### src/rtl/hicore_bypq_pkg.sv
// Shared defaults and helpers for the hicore bypass queue.
// Pipeline instances pick up the default depth and width from here.
package hicore_bypq_pkg;

  localparam int unsigned BYPQ_DP_DEF = 4;
  localparam int unsigned BYPQ_DW_DEF = 32;

  // Half-full threshold uses integer division, so odd depths round down.
  function automatic int unsigned bypq_half(input int unsigned dp);
    return dp / 2;
  endfunction

endpackage

### src/rtl/hicore_bypq_ptr.sv
// Circular index for the bypass queue storage.
// It wraps at DP-1 so non-power-of-two depths work.
module hicore_bypq_ptr
  import hicore_bypq_pkg::*;
#(
  parameter int unsigned DP = BYPQ_DP_DEF,
  parameter int unsigned PW = $clog2(DP)
) (
  input  logic          clk,
  input  logic          rst_n,
  input  logic          clr,
  input  logic          inc,
  output logic [PW-1:0] ptr
);

  localparam logic [PW-1:0] LAST = PW'(DP - 1);

  logic [PW-1:0] ptr_nxt;

  always_comb begin
    ptr_nxt = ptr;
    if (clr) begin
      ptr_nxt = '0;
    end else if (inc) begin
      ptr_nxt = (ptr == LAST) ? '0 : ptr + 1'b1;
    end
  end

  always_ff @(posedge clk or negedge rst_n) begin
    if (!rst_n) begin
      ptr <= '0;
    end else begin
      ptr <= ptr_nxt;
    end
  end

endmodule

### src/rtl/hicore_bypq.sv
// Bypass queue: elastic buffer of DP entries with an optional zero-latency
// pass-through when empty and optional internal dropping of cancelled entries.
module hicore_bypq
  import hicore_bypq_pkg::*;
#(
  parameter int unsigned DP          = BYPQ_DP_DEF,
  parameter int unsigned DW          = BYPQ_DW_DEF,
  parameter bit          BYPASS      = 1'b1,
  parameter bit          DROP_CANCEL = 1'b0,
  parameter int unsigned AF_TH       = DP - 1,
  parameter int unsigned CW          = $clog2(DP + 1)
) (
  input  logic          clk,
  input  logic          rst_n,
  input  logic          flush,
  input  logic          i_vld,
  output logic          i_rdy,
  input  logic [DW-1:0] i_dat,
  input  logic          i_cancel,
  output logic          o_vld,
  input  logic          o_rdy,
  output logic [DW-1:0] o_dat,
  output logic          o_cancel,
  output logic [CW-1:0] o_cnt,
  output logic          o_empty,
  output logic          o_half_full,
  output logic          o_afull
);

  localparam int unsigned PW = $clog2(DP);

  logic [CW-1:0] cnt;
  logic [CW-1:0] cnt_nxt;
  logic [PW-1:0] rd_ptr;
  logic [PW-1:0] wr_ptr;
  logic [DW-1:0] mem_dat [DP];
  logic [DP-1:0] mem_cnl;

  logic st_nz;
  logic full;
  logic head_cnl_st;
  logic drop_in;
  logic drop_st;
  logic byp;
  logic head_vld;
  logic head_drop;
  logic push;
  logic pop;

  assign st_nz       = (cnt != '0);
  assign full        = (cnt == CW'(DP));
  assign head_cnl_st = mem_cnl[rd_ptr];

  // A cancelled input arriving on an empty queue is consumed by the bypass
  // path even when downstream is stalled, so it never occupies a slot.
  assign drop_in = DROP_CANCEL & i_cancel;
  assign byp     = BYPASS & ~st_nz & i_vld & (o_rdy | drop_in);
  assign drop_st = DROP_CANCEL & st_nz & head_cnl_st & ~flush;

  assign i_rdy = ~full & ~flush;

  always_comb begin
    head_vld  = st_nz | (BYPASS & i_vld);
    head_drop = st_nz ? (DROP_CANCEL & head_cnl_st) : drop_in;
    o_vld     = ~flush & head_vld & ~head_drop;
    if (st_nz | ~BYPASS) begin
      o_dat    = mem_dat[rd_ptr];
      o_cancel = head_cnl_st;
    end else begin
      o_dat    = i_dat;
      o_cancel = i_cancel;
    end
  end

  assign push = i_vld & i_rdy & ~byp;
  assign pop  = st_nz & ((o_vld & o_rdy) | drop_st);

  always_comb begin
    cnt_nxt = cnt;
    if (flush) begin
      cnt_nxt = '0;
    end else if (push & ~pop) begin
      cnt_nxt = cnt + CW'(1);
    end else if (pop & ~push) begin
      cnt_nxt = cnt - CW'(1);
    end
  end

  always_ff @(posedge clk or negedge rst_n) begin
    if (!rst_n) begin
      cnt <= '0;
    end else begin
      cnt <= cnt_nxt;
    end
  end

  hicore_bypq_ptr #(
    .DP (DP),
    .PW (PW)
  ) u_wr_ptr (
    .clk   (clk),
    .rst_n (rst_n),
    .clr   (flush),
    .inc   (push),
    .ptr   (wr_ptr)
  );

  hicore_bypq_ptr #(
    .DP (DP),
    .PW (PW)
  ) u_rd_ptr (
    .clk   (clk),
    .rst_n (rst_n),
    .clr   (flush),
    .inc   (pop),
    .ptr   (rd_ptr)
  );

  // Payload is never reset or cleared; only the cancel bits carry control meaning.
  always_ff @(posedge clk) begin
    if (push) begin
      mem_dat[wr_ptr] <= i_dat;
    end
  end

  always_ff @(posedge clk or negedge rst_n) begin
    if (!rst_n) begin
      mem_cnl <= '0;
    end else if (push) begin
      mem_cnl[wr_ptr] <= i_cancel;
    end
  end

  assign o_cnt       = cnt;
  assign o_empty     = ~st_nz;
  assign o_half_full = (cnt >= CW'(bypq_half(DP)));
  assign o_afull     = (cnt >= CW'(AF_TH));

endmodule

### config.mk
export PLATFORM = ihp-sg13g2
export DESIGN_NAME = hicore_bypq
export DESIGN_NICKNAME = d
export VERILOG_FILES = /design/src/rtl/hicore_bypq_pkg.sv /design/src/rtl/hicore_bypq_ptr.sv /design/src/rtl/hicore_bypq.sv
export SDC_FILE = /design/constraint.sdc
export NUM_CORES = 1
export LEC_CHECK = 0
export BUFFER_PORTS_ARGS = -buffer_cell sg13g2_buf_4
export CAP_MARGIN = 40
export CORE_ASPECT_RATIO = 0.7
export CORE_MARGIN = 20
export CORE_UTILIZATION = 35
export CTS_BUF_LIST = sg13g2_buf_2 sg13g2_buf_4 sg13g2_buf_8
export DETAILED_ROUTE_END_ITERATION = 10
export MAX_ROUTING_LAYER = Metal4
export PLACE_DENSITY = 0.62
export SLEW_MARGIN = 30
export SYNTH_ARGS = -nofsm -noshare
export SYNTH_HDL_FRONTEND = slang
export SYNTH_SLANG_ARGS = --single-unit
### constraint.sdc
create_clock -name clk -period 1.65 [get_ports clk]
set_input_delay 0.0825 -clock clk [delete_from_list [all_inputs] [get_ports clk]]
set_output_delay 0.0825 -clock clk [all_outputs]
set_load 0.05 [all_outputs]
# Yosys cells after proc, flatten, opt, wreduce, memory -nomap -nowiden
# Memories as Yosys holds them, arrays and structs flattened.
# Cells that the tools add are included.
# W data, S select, Z words.
word_totals:
  regBits: 11
  latchBits: 0
  ramBits: 128
  rom_bits: 0
  output_inout_bits: 41
  memories: 1
classes:
  n_addsub: 4
  mul: 0
  div: 0
  n_lt_le_gt_ge: 5
  eq_ne: 3
  shifts: 0
  muxes: 18
  n_bitwise: 17
  n_reduce_logical: 5
mem_list:
  columns: ["memory", "words", "word_bits", "read_ports", "rd_clocked_by_memory_dff", "wr", "line", "text"]
  rows:
  - ["mem_dat", 4, 32, 1, 0, 1, "hicore_bypq.sv:36", "logic [DW-1:0] mem_dat [DP];"]
op_table:
  columns: ["cell", "count"]
  rows:
  - ["$mux W32", 1]
  - ["$mux W2", 6]
  - ["$and A1 B1 Y1", 10]
  - ["$mux W3", 3]
  - ["$ge A3 B2 Y1 const B", 2]
  - ["$lt A2 B3 Y1 const B", 2]
  - ["$not A1 Y1", 6]
  - ["$reduce_bool A3 Y1", 2]
  - ["$mux W1", 5]
  - ["$add A2 B1 Y2 const B", 2]
  - ["$bwmux W4", 1]
  - ["$eq A2 B2 Y1 const B", 2]
  - ["$reduce_bool A2 Y1", 2]
  - ["$add A3 B1 Y3 const B", 1]
  - ["$eq A3 B3 Y1 const B", 1]
  - ["$sub A3 B1 Y3 const B", 1]
  - ["$bmux W1 S2", 1]
  - ["$demux W1 S2", 1]
  - ["$ge A2 B1 Y1 const B", 1]
  - ["$logic_and A1 B1 Y1", 1]
  - ["$or A1 B1 Y1", 1]

# Depth between registers and ports, before layout
# Gate-level depths: netlist of the first run.
logic_depth:
  word_depth: 11
  ltp_mapped: 8
  mapped_depth_nobuf: 4

# Cells and area by module
# From an unflattened synthesis of the first run, not the netlist that was laid out.
unflattened:
  hier_cells: 423
  hier_area_um2: 12165.6
modules_own_cells:
  columns: ["mod", "n_inst", "cells_each", "area_per_inst_um2", "seq_area_each_um2"]
  rows:
  - ["hicore_bypq", 1, 407, 11835.3, 6613.5]
  - ["hicore_bypq_ptr", 2, 8, 165.1, 98.0]

# Worst setup path after synthesis of the first run
# OpenSTA, ideal clock, no wires.
synth_timing:
  path_kind: "register to register"
  start: "reg cnt[2], in the netlist o_cnt[2]"
  end: "reg mem_cnl[0]"
  arrival_ns: 1.207
  t_required_ns: 1.532
  setup_slack_ns: 0.325
  stages_incl_launch_ff: 9
  cell_sequence: "dfrbpq_1 > buf_8 > or2_1 > a21o_1 > buf_8 > or4_1 > buf_8 > buf_16 > mux2_1"
synth_via:
  elab_chain_len: 6
synth_rtl:
  columns: ["item", "line", "text"]
  rows:
  - ["start, declared", "hicore_bypq.sv:32", "logic [CW-1:0] cnt;"]
  - ["start signal, assigned", "hicore_bypq.sv:93", "cnt <= cnt_nxt;"]
  - ["$reduce_bool A3 Y1", "hicore_bypq.sv:50", "assign st_nz = (cnt != '0);"]
  - ["$not A1 Y1", "hicore_bypq.sv:57", "assign byp = BYPASS & ~st_nz & i_vld & (o_rdy | drop_in);"]
  - ["$and A1 B1 Y1 (2 in series)", "hicore_bypq.sv:57", null]
  - ["$not A1 Y1", "hicore_bypq.sv:75", "assign push = i_vld & i_rdy & ~byp;"]
  - ["$and A1 B1 Y1 *", "hicore_bypq.sv:75", null]
  - ["end signal, assigned by index", "hicore_bypq.sv:130", "mem_cnl[wr_ptr] <= i_cancel;"]
  - ["end, declared", "hicore_bypq.sv:37", "logic [DP-1:0] mem_cnl;"]
# Mark *: on every way between the ends. The rest lies on a longest branch, timed or not.
# A chain may end at the register's enable or synchronous reset.

# Worst setup path in the final report of the first run
layout_timing:
  start: "reg u_rd_ptr.ptr[0]"
  end: "out o_dat[19]"
layout_via:
  elab_chain_len: 2
layout_rtl:
  columns: ["item", "line", "text"]
  rows:
  - ["start, declared", "hicore_bypq_ptr.sv:13", "output logic [PW-1:0] ptr"]
  - ["start signal, assigned", "hicore_bypq_ptr.sv:33", "ptr <= ptr_nxt;"]
  - ["$mem_v2 Z4 W32", null, null]
  - ["$mux W32", "hicore_bypq.sv:66", "if (st_nz | ~BYPASS) begin"]
  - ["end, declared", "hicore_bypq.sv:22", "output logic [DW-1:0] o_dat,"]
# No other way between the ends.

==> results of run 1 <==
[registers in the layout (all words and copies together) (netlist names)]
| signal | cells |
|---|---|
| mem_dat | 128 |
| mem_cnl | 4 |
| o_cnt | 3 |
| u_rd_ptr.ptr | 2 |
| u_wr_ptr.ptr | 2 |
[how the worst max path moves through the flow]
stage                               end  slack (ns)  cells after the start
after global placement    mem_dat[1][3]        0.23                      7
after floorplan              mem_cnl[0]        0.33                      8
final                         o_dat[19]        0.13                      5
after CTS                     o_dat[19]        0.03                      5
after detailed placement  mem_dat[2][4]        0.15                      5
after global routing          o_dat[19]       0.009                      5
[metrics by stage]
stage	std cells	power, mW	util [%]	setup slack [ns]	hold slack (ns)
floorplan	541	7.122	-	0.3253	0.1795
global placement	629	7.555	41.60	0.2314	0.2803
detailed placement	629	7.601	41.60	0.1512	0.2815
CTS	723	10.98	46.87	0.02748	0.03894
global route	723	11.31	46.91	0.008874	0.04635
finish	723	10.89	46.91	0.1329	0.05928
[cells in the mapped netlist, drive strengths merged]
cell type  number
or4             1
nand2           2
buf            34
xnor2           3
mux2          166
nor3            2
nor2b           5
nor4            2
o21ai           2
inv             2
nor2            7
dfrbpq        139
a21oi           4
mux4           33
xor2            1
a21o            2
a22oi           1
tiehi           1
nand2b          2
or2             2
nand3b          3
[area by class of cell]
type                       count  share of cell area (%)
tie                          128                   5.894
inverter                       2                 0.06907
clock buffer                  49                   7.333
timing repair buffer         156                   13.41
clock inverter                11                  0.3799
sequential                   139                   43.20
multi-input combinational    238                   29.71
[routing by layer]
metal	vias up	share of wire [%]	GRT usage (%)
Metal1	2171	-	-
Metal4	0	0.62	0
Metal5	-	0	-
Metal2	1830	52	13.43
Metal3	29	47	10.20
[power by group through the flow]
stage / Sequential [mW] / Clock, mW / Combinational, mW
6_report: 5.98 / 3.28 / 1.63
5_1_grt: 6.05 / 3.51 / 1.76
4_1_cts: 5.99 / 3.34 / 1.65
3_5_place_dp: 6.02 / 0 / 1.58
3_3_place_gp: 6.00 / 0 / 1.56
2_1_floorplan: 5.91 / 0 / 1.21
[worst max-delay path, cell delays in order (launching register included)]
cell and delay [ns]:
dfrbpq_1 0.27, buf_8 0.15, buf_2 0.17, mux4_1 0.26
mux2_1 0.16, buf_4 0.13
[cell families (layout without fill, tap and decap cells)]
kind of cell              Yosys count  count (layout)  share of synthesized area [%]
buffers and inverters              36             218                          5.219
DFF                               139             139                          56.12
xor gates and xnor gates            4               4                         0.4785
muxes                             199             199                          35.23
other                               1             128                        0.05982
AOI/OAI and AO/OA                   9               9                         0.7474
and+or+nand+nor                    26              26                          2.138
[timing repair]
| item | in CTS | in global routing |
|---|---|---|
| gates resized for setup | 0 | 3 |
| endpoints found under the hold margin | 131 | 0 |
| setup endpoints to repair | 0 | 11 |
| hold buffers | 34 | 0 |
==> run_results.csv, run 1 <==
group,metric,value,unit
final_layout,final-seq-area,6809,um^2
final_layout,area_growth,29.91,%
floorplanning,dieArea,51400,um^2
clocking,root_buffer,"buf_8",
clocking,cts_buffers,49,
floorplanning,die_w,262.5,um
global_route,grt_pass1_wl,34.83,mm
setup_path,crit_path_max_fanout,7,
setup_path,r2r_cells,7,
final_layout,fillers,1865,
yosys,synth_top_cell_by_area,"dfrbpq_1",
power_and_ir_drop,irDropWorstVdd,14610,uV
yosys,synthCells,414,
outcome,status,"finished with violations",
sta,finalSetupViolCount,0,
setup_path,worstSetupPathType,"register to primary output",
hold_path,worstHoldEndpoint,"u_wr_ptr.ptr[1]",
setup_path,worstPathRequired,1.57,ns
final_layout,drive_gt1_share,21.30,%
setup_path,critPathArrivalTime,1.43,ns
power_and_ir_drop,swShare,18.56,%
clocking,clk_pin_slew,0.02,ns
floorplanning,start_util,36.11,%
placement,port_buffers,78,
placement,place_congestion,0.6116,
sta,tightest_slew,0.4128,ns
setup_path,cp-end-kind,"primary output",
flow_run,cap_violations,0,
floorplanning,io_pins,79,
final_layout,nets,752,
routing,drt-metal2-wl,11.34,mm
sta,rsz0062_at_grt,"false",
sta,period_needed,1.517,ns
sta,drv_fanout,1,
setup_path,r2r_end,"mem_dat[1][5]",
routing,wl_metal4,136,um
global_route,overflow,0,
routing,ant_nets,0,
routing,wl,21.79,mm
hold_path,hp-start,"flush",
sta,hold_violations,0,
floorplanning,n_tap_cell,0,
power_and_ir_drop,power.switching,2.021,mW
global_route,grt_max_degree,17,
floorplanning,core_area,33600,um^2
yosys,syn-cell-area,12130,um^2
sta,post-route-period-util,91.94,%
power_and_ir_drop,intPower,8.866,mW
routing,dr.pass1.iters,4,
global_route,antenna_found_initial,0,
final_layout,multi_input_area,4683,um^2
yosys,synthTopCellsByArea,"dfrbpq_1 (56%), mux2_1 (24%), mux4_1 (10%)",
clocking,postCtsSetupBuffers,0,
yosys,yosysSeqAreaShare,56.12,%
clocking,cts_tree,"built",
routing,wire_per_inst,30.14,um
power_and_ir_drop,sequentialPowerShare,54.9,%
hold_path,min_path_cells,4,
yosys,ys_warn_count,1,
power_and_ir_drop,power_density,690.8,nW/um^2
setup_path,reg2reg_slack,0.14,ns
clocking,clock-sinks,139,
global_route,grtUsageTotal,8.071,%
sta,skew,0.005991,ns
setup_path,cp-start-kind,"register",
sta,setup_tns,0,ns
sta,finalMaxSlewViolations,0,
yosys,avgSynthCellArea,29.31,um^2
final_layout,antenna_cells,0,
routing,first_iter_violations,163,
routing,viasPerCell,5.574,
clocking,cts-htree-levels,5,
clocking,clk_latency,0.30,ns
clocking,clockBufferDepth,3,
final_layout,design_area,15760,um^2
setup_path,crit_start,"u_rd_ptr.ptr[0]",
placement,dp_hpwl,15.90,mm
floorplanning,fp.dieH,195.8,um
sta,maxSlewHeadroom,83.54,%
final_layout,final_common_cell,"mux2_1",
setup_path,timing.rr.start,"o_cnt[1]",
power_and_ir_drop,clockPowerShare,30.1,%
power_and_ir_drop,leakage,1238,nW
hold_path,hold_path.class,"input pin to register",
routing,wl_metal3,10.31,mm
floorplanning,rows,40,
yosys,netlist.area_leader.share,56.12,%
yosys,ys_ff_latch,139,
final_layout,layout_common_cells,"mux2_1 (163), dfrbpq_1 (139), tiehi (128), buf_4 (80), buf_8 (53)",
global_route,grt_pass1_vias,4810,
routing,drc,0,
routing,vias,4030,
sta,fmax,659.2,MHz
yosys,synth_cell_type_count,29,
placement,place_area,13980,um^2
outcome,violations,"max-fanout violations",
power_and_ir_drop,combPwrFrac,14.9,%
(Power assumes the default switching activity.)
==> run 2: changes to the inputs <==
--- a/config.mk
+++ b/config.mk
@@ -16,2 +16,3 @@
 export PLACE_DENSITY = 0.62
+export REMOVE_ABC_BUFFERS = 1
 export SLEW_MARGIN = 30
==> constraint.sdc (replaced) <==
create_clock -name clk -period 1.65 [get_ports clk]
set_input_delay 0.495 -clock clk [delete_from_list [all_inputs] [get_ports clk]]
set_output_delay 0.495 -clock clk [all_outputs]
set_load 0.05 [all_outputs]
==> run 2 against run 1 <==
Net effect: wire length shrank 0.55%; cell count shrank 1.9%; clock skew shrank 0.0027 ns; the run ends with max-fanout violations, negative setup slack unresolved; hold slack gained 0.26 ns; global-route usage shrank 0.20 points; total power grew 1.0%; combinational power grew 6%; sequential power is essentially flat; sequential share of layout area shrank 0.74 points; critical endpoint is now o_dat[18].
==> run_results.csv, run 2 (synthesized netlist as in run 1, its figures left out) <==
group,metric,value,unit
setup_path,cp-start-kind,"register",
global_route,grt_pass1_wl,33.61,mm
floorplanning,rows,40,
setup_path,worstSetupPathType,"register to primary output",
final_layout,fin_util,47.76,%
placement,place_area,14300,um^2
floorplanning,die_w,262.5,um
hold_path,hold_path.class,"register to register",
clocking,ctsHoldBuffers,0,
floorplanning,start_util,36.11,%
clocking,root_buffer,"buf_8",
sta,rsz0062_at_grt,"true",
placement,place_congestion,0.6407,
routing,dr.pass1.iters,4,
final_layout,final_cells,709,
global_route,grt_pass1_vias,4674,
clocking,cts-htree-levels,5,
clocking,clockBufferDepth,3,
final_layout,design_area,16050,um^2
sta,hold_violations,0,
sta,drv_fanout,1,
final_layout,nets,738,
power_and_ir_drop,irDropWorstVdd,7586,uV
placement,placed_cells_incl_taps,637,
sta,finalMaxSlewViolations,0,
flow_run,cap_violations,0,
sta,finalSetupViolCount,15,
sta,fmax,594.4,MHz
power_and_ir_drop,leakage,1239,nW
routing,vias,3986,
routing,ant_nets,0,
global_route,grt_max_degree,17,
setup_path,worstPathRequired,1.15,ns
floorplanning,dieArea,51400,um^2
placement,dp_hpwl,15.83,mm
sta,holdWs,0.3144,ns
setup_path,crit_path_max_fanout,7,
global_route,overflow,0,
clocking,cts_tree,"built",
final_layout,antenna_cells,0,
sta,maxSlewHeadroom,89.54,%
floorplanning,core_area,33600,um^2
final_layout,largest_reg_flops,128,
routing,drc,0,
sta,tightest_slew,0.2624,ns
clocking,clock-sinks,139,
global_route,antenna_found_initial,0,
clocking,clk_latency,0.30,ns
global_route,grtUsageTotal,7.876,%
routing,viasPerCell,5.622,
routing,wl,21.67,mm
floorplanning,n_tap_cell,0,
placement,port_buffers,78,
sta,fin_ws,-0.03250,ns
sta,skew,0.003243,ns
power_and_ir_drop,power_density,685.3,nW/um^2
outcome,status,"finished with violations",
sta,post-route-period-util,102.0,%
setup_path,cp-end-kind,"primary output",
final_layout,layout_common_cells,"mux2_1 (161), dfrbpq_1 (136), tiehi (128), buf_8 (77), buf_4 (74)",
final_layout,regMostFlops,"mem_dat",
outcome,violations,"max-fanout violations, negative setup slack",
setup_path,critPathArrivalTime,1.19,ns
floorplanning,io_pins,79,
final_layout,drive_gt1_share,25.53,%
setup_path,reg2reg_slack,0.19,ns
final_layout,final_common_cell,"mux2_1",
routing,wire_per_inst,30.56,um
clocking,clk_pin_slew,0.03,ns
floorplanning,fp.dieH,195.8,um
clocking,cts_buffers,49,
final_layout,area_growth,32.27,%
sta,period_needed,1.683,ns
routing,first_iter_violations,87,
==> run 2: cell count changes in the layout (fill, tap and decap cells not counted) <==
cell | previous run | this run
buf_16 | 0 | 9
nor3_1 | 1 | 0
buf_4 | 80 | 74
buf_2 | 15 | 9
buf_8 | 53 | 77
nor3_2 | 1 | 2
dfrbpq_2 | 0 | 3
dlygate4sd3_1 | 34 | 0
dfrbpq_1 | 139 | 136
buf_1 | 23 | 22
mux2_1 | 163 | 161
mux2_2 | 3 | 5
==> run 2: area by class of cell <==
type	count	area, um^2
inverter	2	10.89
timing repair buffer	142	2384
clock inverter	11	59.88
multi-input combinational	238	4694
tie	128	929.0
clock buffer	49	1156
fill	1809	17550
sequential	139	6815
==> run 2: what timing repair did <==
| item | in CTS | in global routing |
|---|---|---|
| setup buffers | 4 | 8 |
| resized for setup | 33 | 18 |
| setup endpoints to repair | 33 | 33 |
| pin swaps | 1 | 1 |
==> run 2: worst paths after layout <==
check / cells past startpoint / start / endpoint
hold / removal: 1 / mem_dat[0][10] / mem_dat[0][10]
setup reg to reg: 7 / o_cnt[1] / mem_dat[0][0]
setup / recovery: 5 / u_rd_ptr.ptr[0] / o_dat[18]
min in group asynchronous: 1 / rst_n / mem_cnl[1]
max in group asynchronous: 2 / rst_n / o_cnt[2]
hold reg to reg: 1 / mem_dat[0][10] / mem_dat[0][10]
==> run 2: stage by stage <==
step	setup TNS [ns]	worst slack [ns]	power [mW]
final	-0.1851	-0.03250	11.00
after CTS	-0.9785	-0.06090	11.02
after global placement	0	0.02111	7.576
after floorplan	-127.23	-2.231	7.131
after global routing	-2.899	-0.1224	11.40
after detailed placement	-0.005894	-0.002486	7.624
==> run 2: where the power goes <==
group | internal, mW | switching, mW
clock | 2.19 | 1.11
sequential | 5.70 | 0.285
combinational | 1.06 | 0.658
==> run 2: per-layer routing <==
| metal | GRT usage, % | part of all wire [%] | wire [um] |
|---|---|---|---|
| Metal4 | 0 | 0.30 | 64 |
| Metal3 | 9.954 | 47 | 10150 |
| Metal2 | 13.11 | 53 | 11450 |
| Metal5 | - | 0 | 0 |
==> run 2: worst max-delay path, stage by stage, from the launching register on <==
cell	delay [ns]
dfrbpq_2	0.22
buf_16	0.10
buf_16	0.08
mux4_1	0.24
mux2_1	0.13
buf_4	0.11
==> run 3: changes to the inputs <==
ABC_CLOCK_PERIOD_IN_PS = 1650   (was unset)
CELL_PAD_IN_SITES_DETAIL_PLACEMENT = 1   (was unset)
CELL_PAD_IN_SITES_GLOBAL_PLACEMENT = 1   (was unset)
CTS_BUF_LIST = sg13g2_buf_8   (was sg13g2_buf_2 sg13g2_buf_4 sg13g2_buf_8)
PLACE_DENSITY = 0.69   (was 0.62)
==> run 3 against run 2 <==
Net effect: sequential power is essentially flat; highest routed layer unchanged; combinational power grew 2%; global-route usage grew 0.46 points; clock skew is 0.0023 ns higher; the run still ends with max-fanout violations, negative setup slack unresolved; total power is 0.63% higher; setup slack lost 0.018 ns.
==> run_results.csv, run 3 (synthesized netlist as in run 1, its figures left out) <==
group,metric,value,unit
sta,hold_violations,0,
floorplanning,fp.dieH,195.8,um
setup_path,worstPathRequired,1.15,ns
hold_path,hold_path.class,"register to register",
setup_path,cpMostUsedCell,"buf_8",
placement,post-place-ws,-0.06022,ns
final_layout,largest_reg_flops,128,
sta,drv_fanout,1,
global_route,grtUsageTotal,8.335,%
clocking,root_buffer,"buf_8",
routing,wire_per_inst,32.66,um
final_layout,regMostFlops,"mem_dat",
global_route,grt_max_degree,17,
final_layout,final-seq-area,6815,um^2
global_route,grt_pass1_wl,35.48,mm
setup_path,cp_num_buf_inv,3,
floorplanning,start_util,36.11,%
setup_path,cpLargestDelayFamily,"multiplexers",
sta,maxSlewHeadroom,90.40,%
floorplanning,dieArea,51400,um^2
global_route,grt_pass1_vias,4760,
power_and_ir_drop,leakage,1183,nW
final_layout,drive_gt1_share,25.86,%
clocking,cts_buffers,49,
power_and_ir_drop,irDropWorstVdd,5914,uV
placement,place_congestion,0.6491,
flow_run,cap_violations,0,
routing,drc,0,
routing,first_iter_violations,92,
sta,fmax,588.1,MHz
clocking,clockBufferDepth,3,
final_layout,multi_input_area,4694,um^2
floorplanning,core_area,33600,um^2
sta,post-route-period-util,103.1,%
outcome,status,"finished with violations",
clocking,clk_latency,0.30,ns
setup_path,critPathArrivalTime,1.21,ns
clocking,cts-htree-levels,5,
sta,finalMaxSlewViolations,0,
sta,skew,0.005571,ns
sta,tightest_slew,0.2406,ns
setup_path,path_cells,"buf_8 > buf_16 > mux4_1 > mux2_1 > buf_8",
routing,wl_metal3,11.19,mm
outcome,violations,"max-fanout violations, negative setup slack",
routing,dr.pass1.iters,4,
global_route,antenna_found_initial,0,
final_layout,fillers,1995,
global_route,overflow,0,
final_layout,layout_common_cells,"mux2_1 (161), dfrbpq_1 (136), tiehi (128), buf_8 (88), buf_4 (69)",
floorplanning,rows,40,
routing,drt-metal2-wl,11.67,mm
final_layout,fin_util,47.96,%
routing,ant_nets,0,
placement,dp_hpwl,16.91,mm
setup_path,cp-end-kind,"primary output",
final_layout,nets,729,
sta,rsz0062_at_grt,"true",
placement,port_buffers,78,
final_layout,antenna_cells,0,
routing,wl_metal4,11,um
sta,period_needed,1.701,ns
setup_path,worstSetupPathType,"register to primary output",
sta,fin_ws,-0.05051,ns
setup_path,crit_slowest_cell,"mux4_1",
sta,holdWs,0.3161,ns
clocking,clk_pin_slew,0.02,ns
clocking,cts_tree,"built",
final_layout,area_growth,32.82,%
floorplanning,io_pins,79,
setup_path,crit_path_max_fanout,7,
floorplanning,die_w,262.5,um
setup_path,crit_path_max_incr_delay,0.26,ns
routing,wl,22.87,mm
clocking,clock-sinks,139,
final_layout,final_common_cell,"mux2_1",
sta,finalSetupViolCount,15,
routing,vias,3967,
power_and_ir_drop,power_density,686.8,nW/um^2
floorplanning,n_tap_cell,0,
setup_path,cp-start-kind,"register",
routing,viasPerCell,5.667,
run 3: cell types whose count changed in the layout (fill, tap and decap cells not counted):
cell | previous run | this run
buf_1 | 22 | 13
buf_2 | 9 | 3
buf_4 | 74 | 69
buf_8 | 77 | 88
run 3: stage by stage:
stage	std cells	total power, mW	TNS (ns)	area, um^2
floorplan	507	7.131	-127.23	12430
global placement	633	7.592	-0.4505	14360
detailed placement	633	7.669	-0.5128	14360
CTS	697	11.13	-1.002	16030
global route	700	11.48	-2.272	16120
finish	700	11.07	-0.2150	16120
run 3: power breakdown:
part | internal (mW) | total [mW] | switching (mW)
clock network | 2.19 | 3.31 | 1.12
registers | 5.70 | 6.00 | 0.299
logic | 1.08 | 1.76 | 0.677
total | 8.97 | 11.1 | 2.10
run 3: area by class of cell:
cell class / instances / area share [%]
Clock inverter: 11 / 0.3715
Tie cell: 128 / 5.764
Sequential cell: 139 / 42.29
Inverter: 2 / 0.06755
Clock buffer: 49 / 7.172
Multi-Input combinational cell: 238 / 29.13
Timing Repair Buffer: 133 / 15.21
run 3: per-layer routing:
layer | part of all wire [%] | GRT usage [%] | up-vias
Metal1 | - | - | 2128
Metal2 | 51 | 13.60 | 1837
Metal3 | 49 | 10.75 | 2
Metal4 | 0.048 | 0 | 0
Metal5 | 0 | - | -
run 3: what timing repair did:
| action | CTS | global route |
|---|---|---|
| endpoints found under the setup margin | 35 | 33 |
| gates resized for setup | 42 | 9 |
| setup buffers | 4 | 3 |
| hold buffers | 0 | 0 |
| pin swaps | 1 | 0 |
run 3: path summary, 6_finish.rpt:
check / startpoint / depth (start not counted) / end / slack, ns
max: u_rd_ptr.ptr[0] / 5 / o_cancel / -0.05
min: mem_dat[0][24] / 1 / mem_dat[0][24] / 0.32
max reg2reg: o_cnt[0] / 8 / mem_dat[2][2] / 0.19
min reg2reg: mem_dat[0][24] / 1 / mem_dat[0][24] / 0.32
max in group asynchronous: rst_n / 2 / mem_cnl[2] / 0.97
min in group asynchronous: rst_n / 1 / o_cnt[1] / 0.37
run 3: worst register-to-register path, stage delays in order, from the launching register on:
cell and delay, ns:
dfrbpq_1 0.18, buf_1 0.07, buf_1 0.14, nor2_1 0.08
a21o_1 0.20, nand3b_1 0.27, buf_8 0.16, buf_8 0.10
mux2_1 0.14
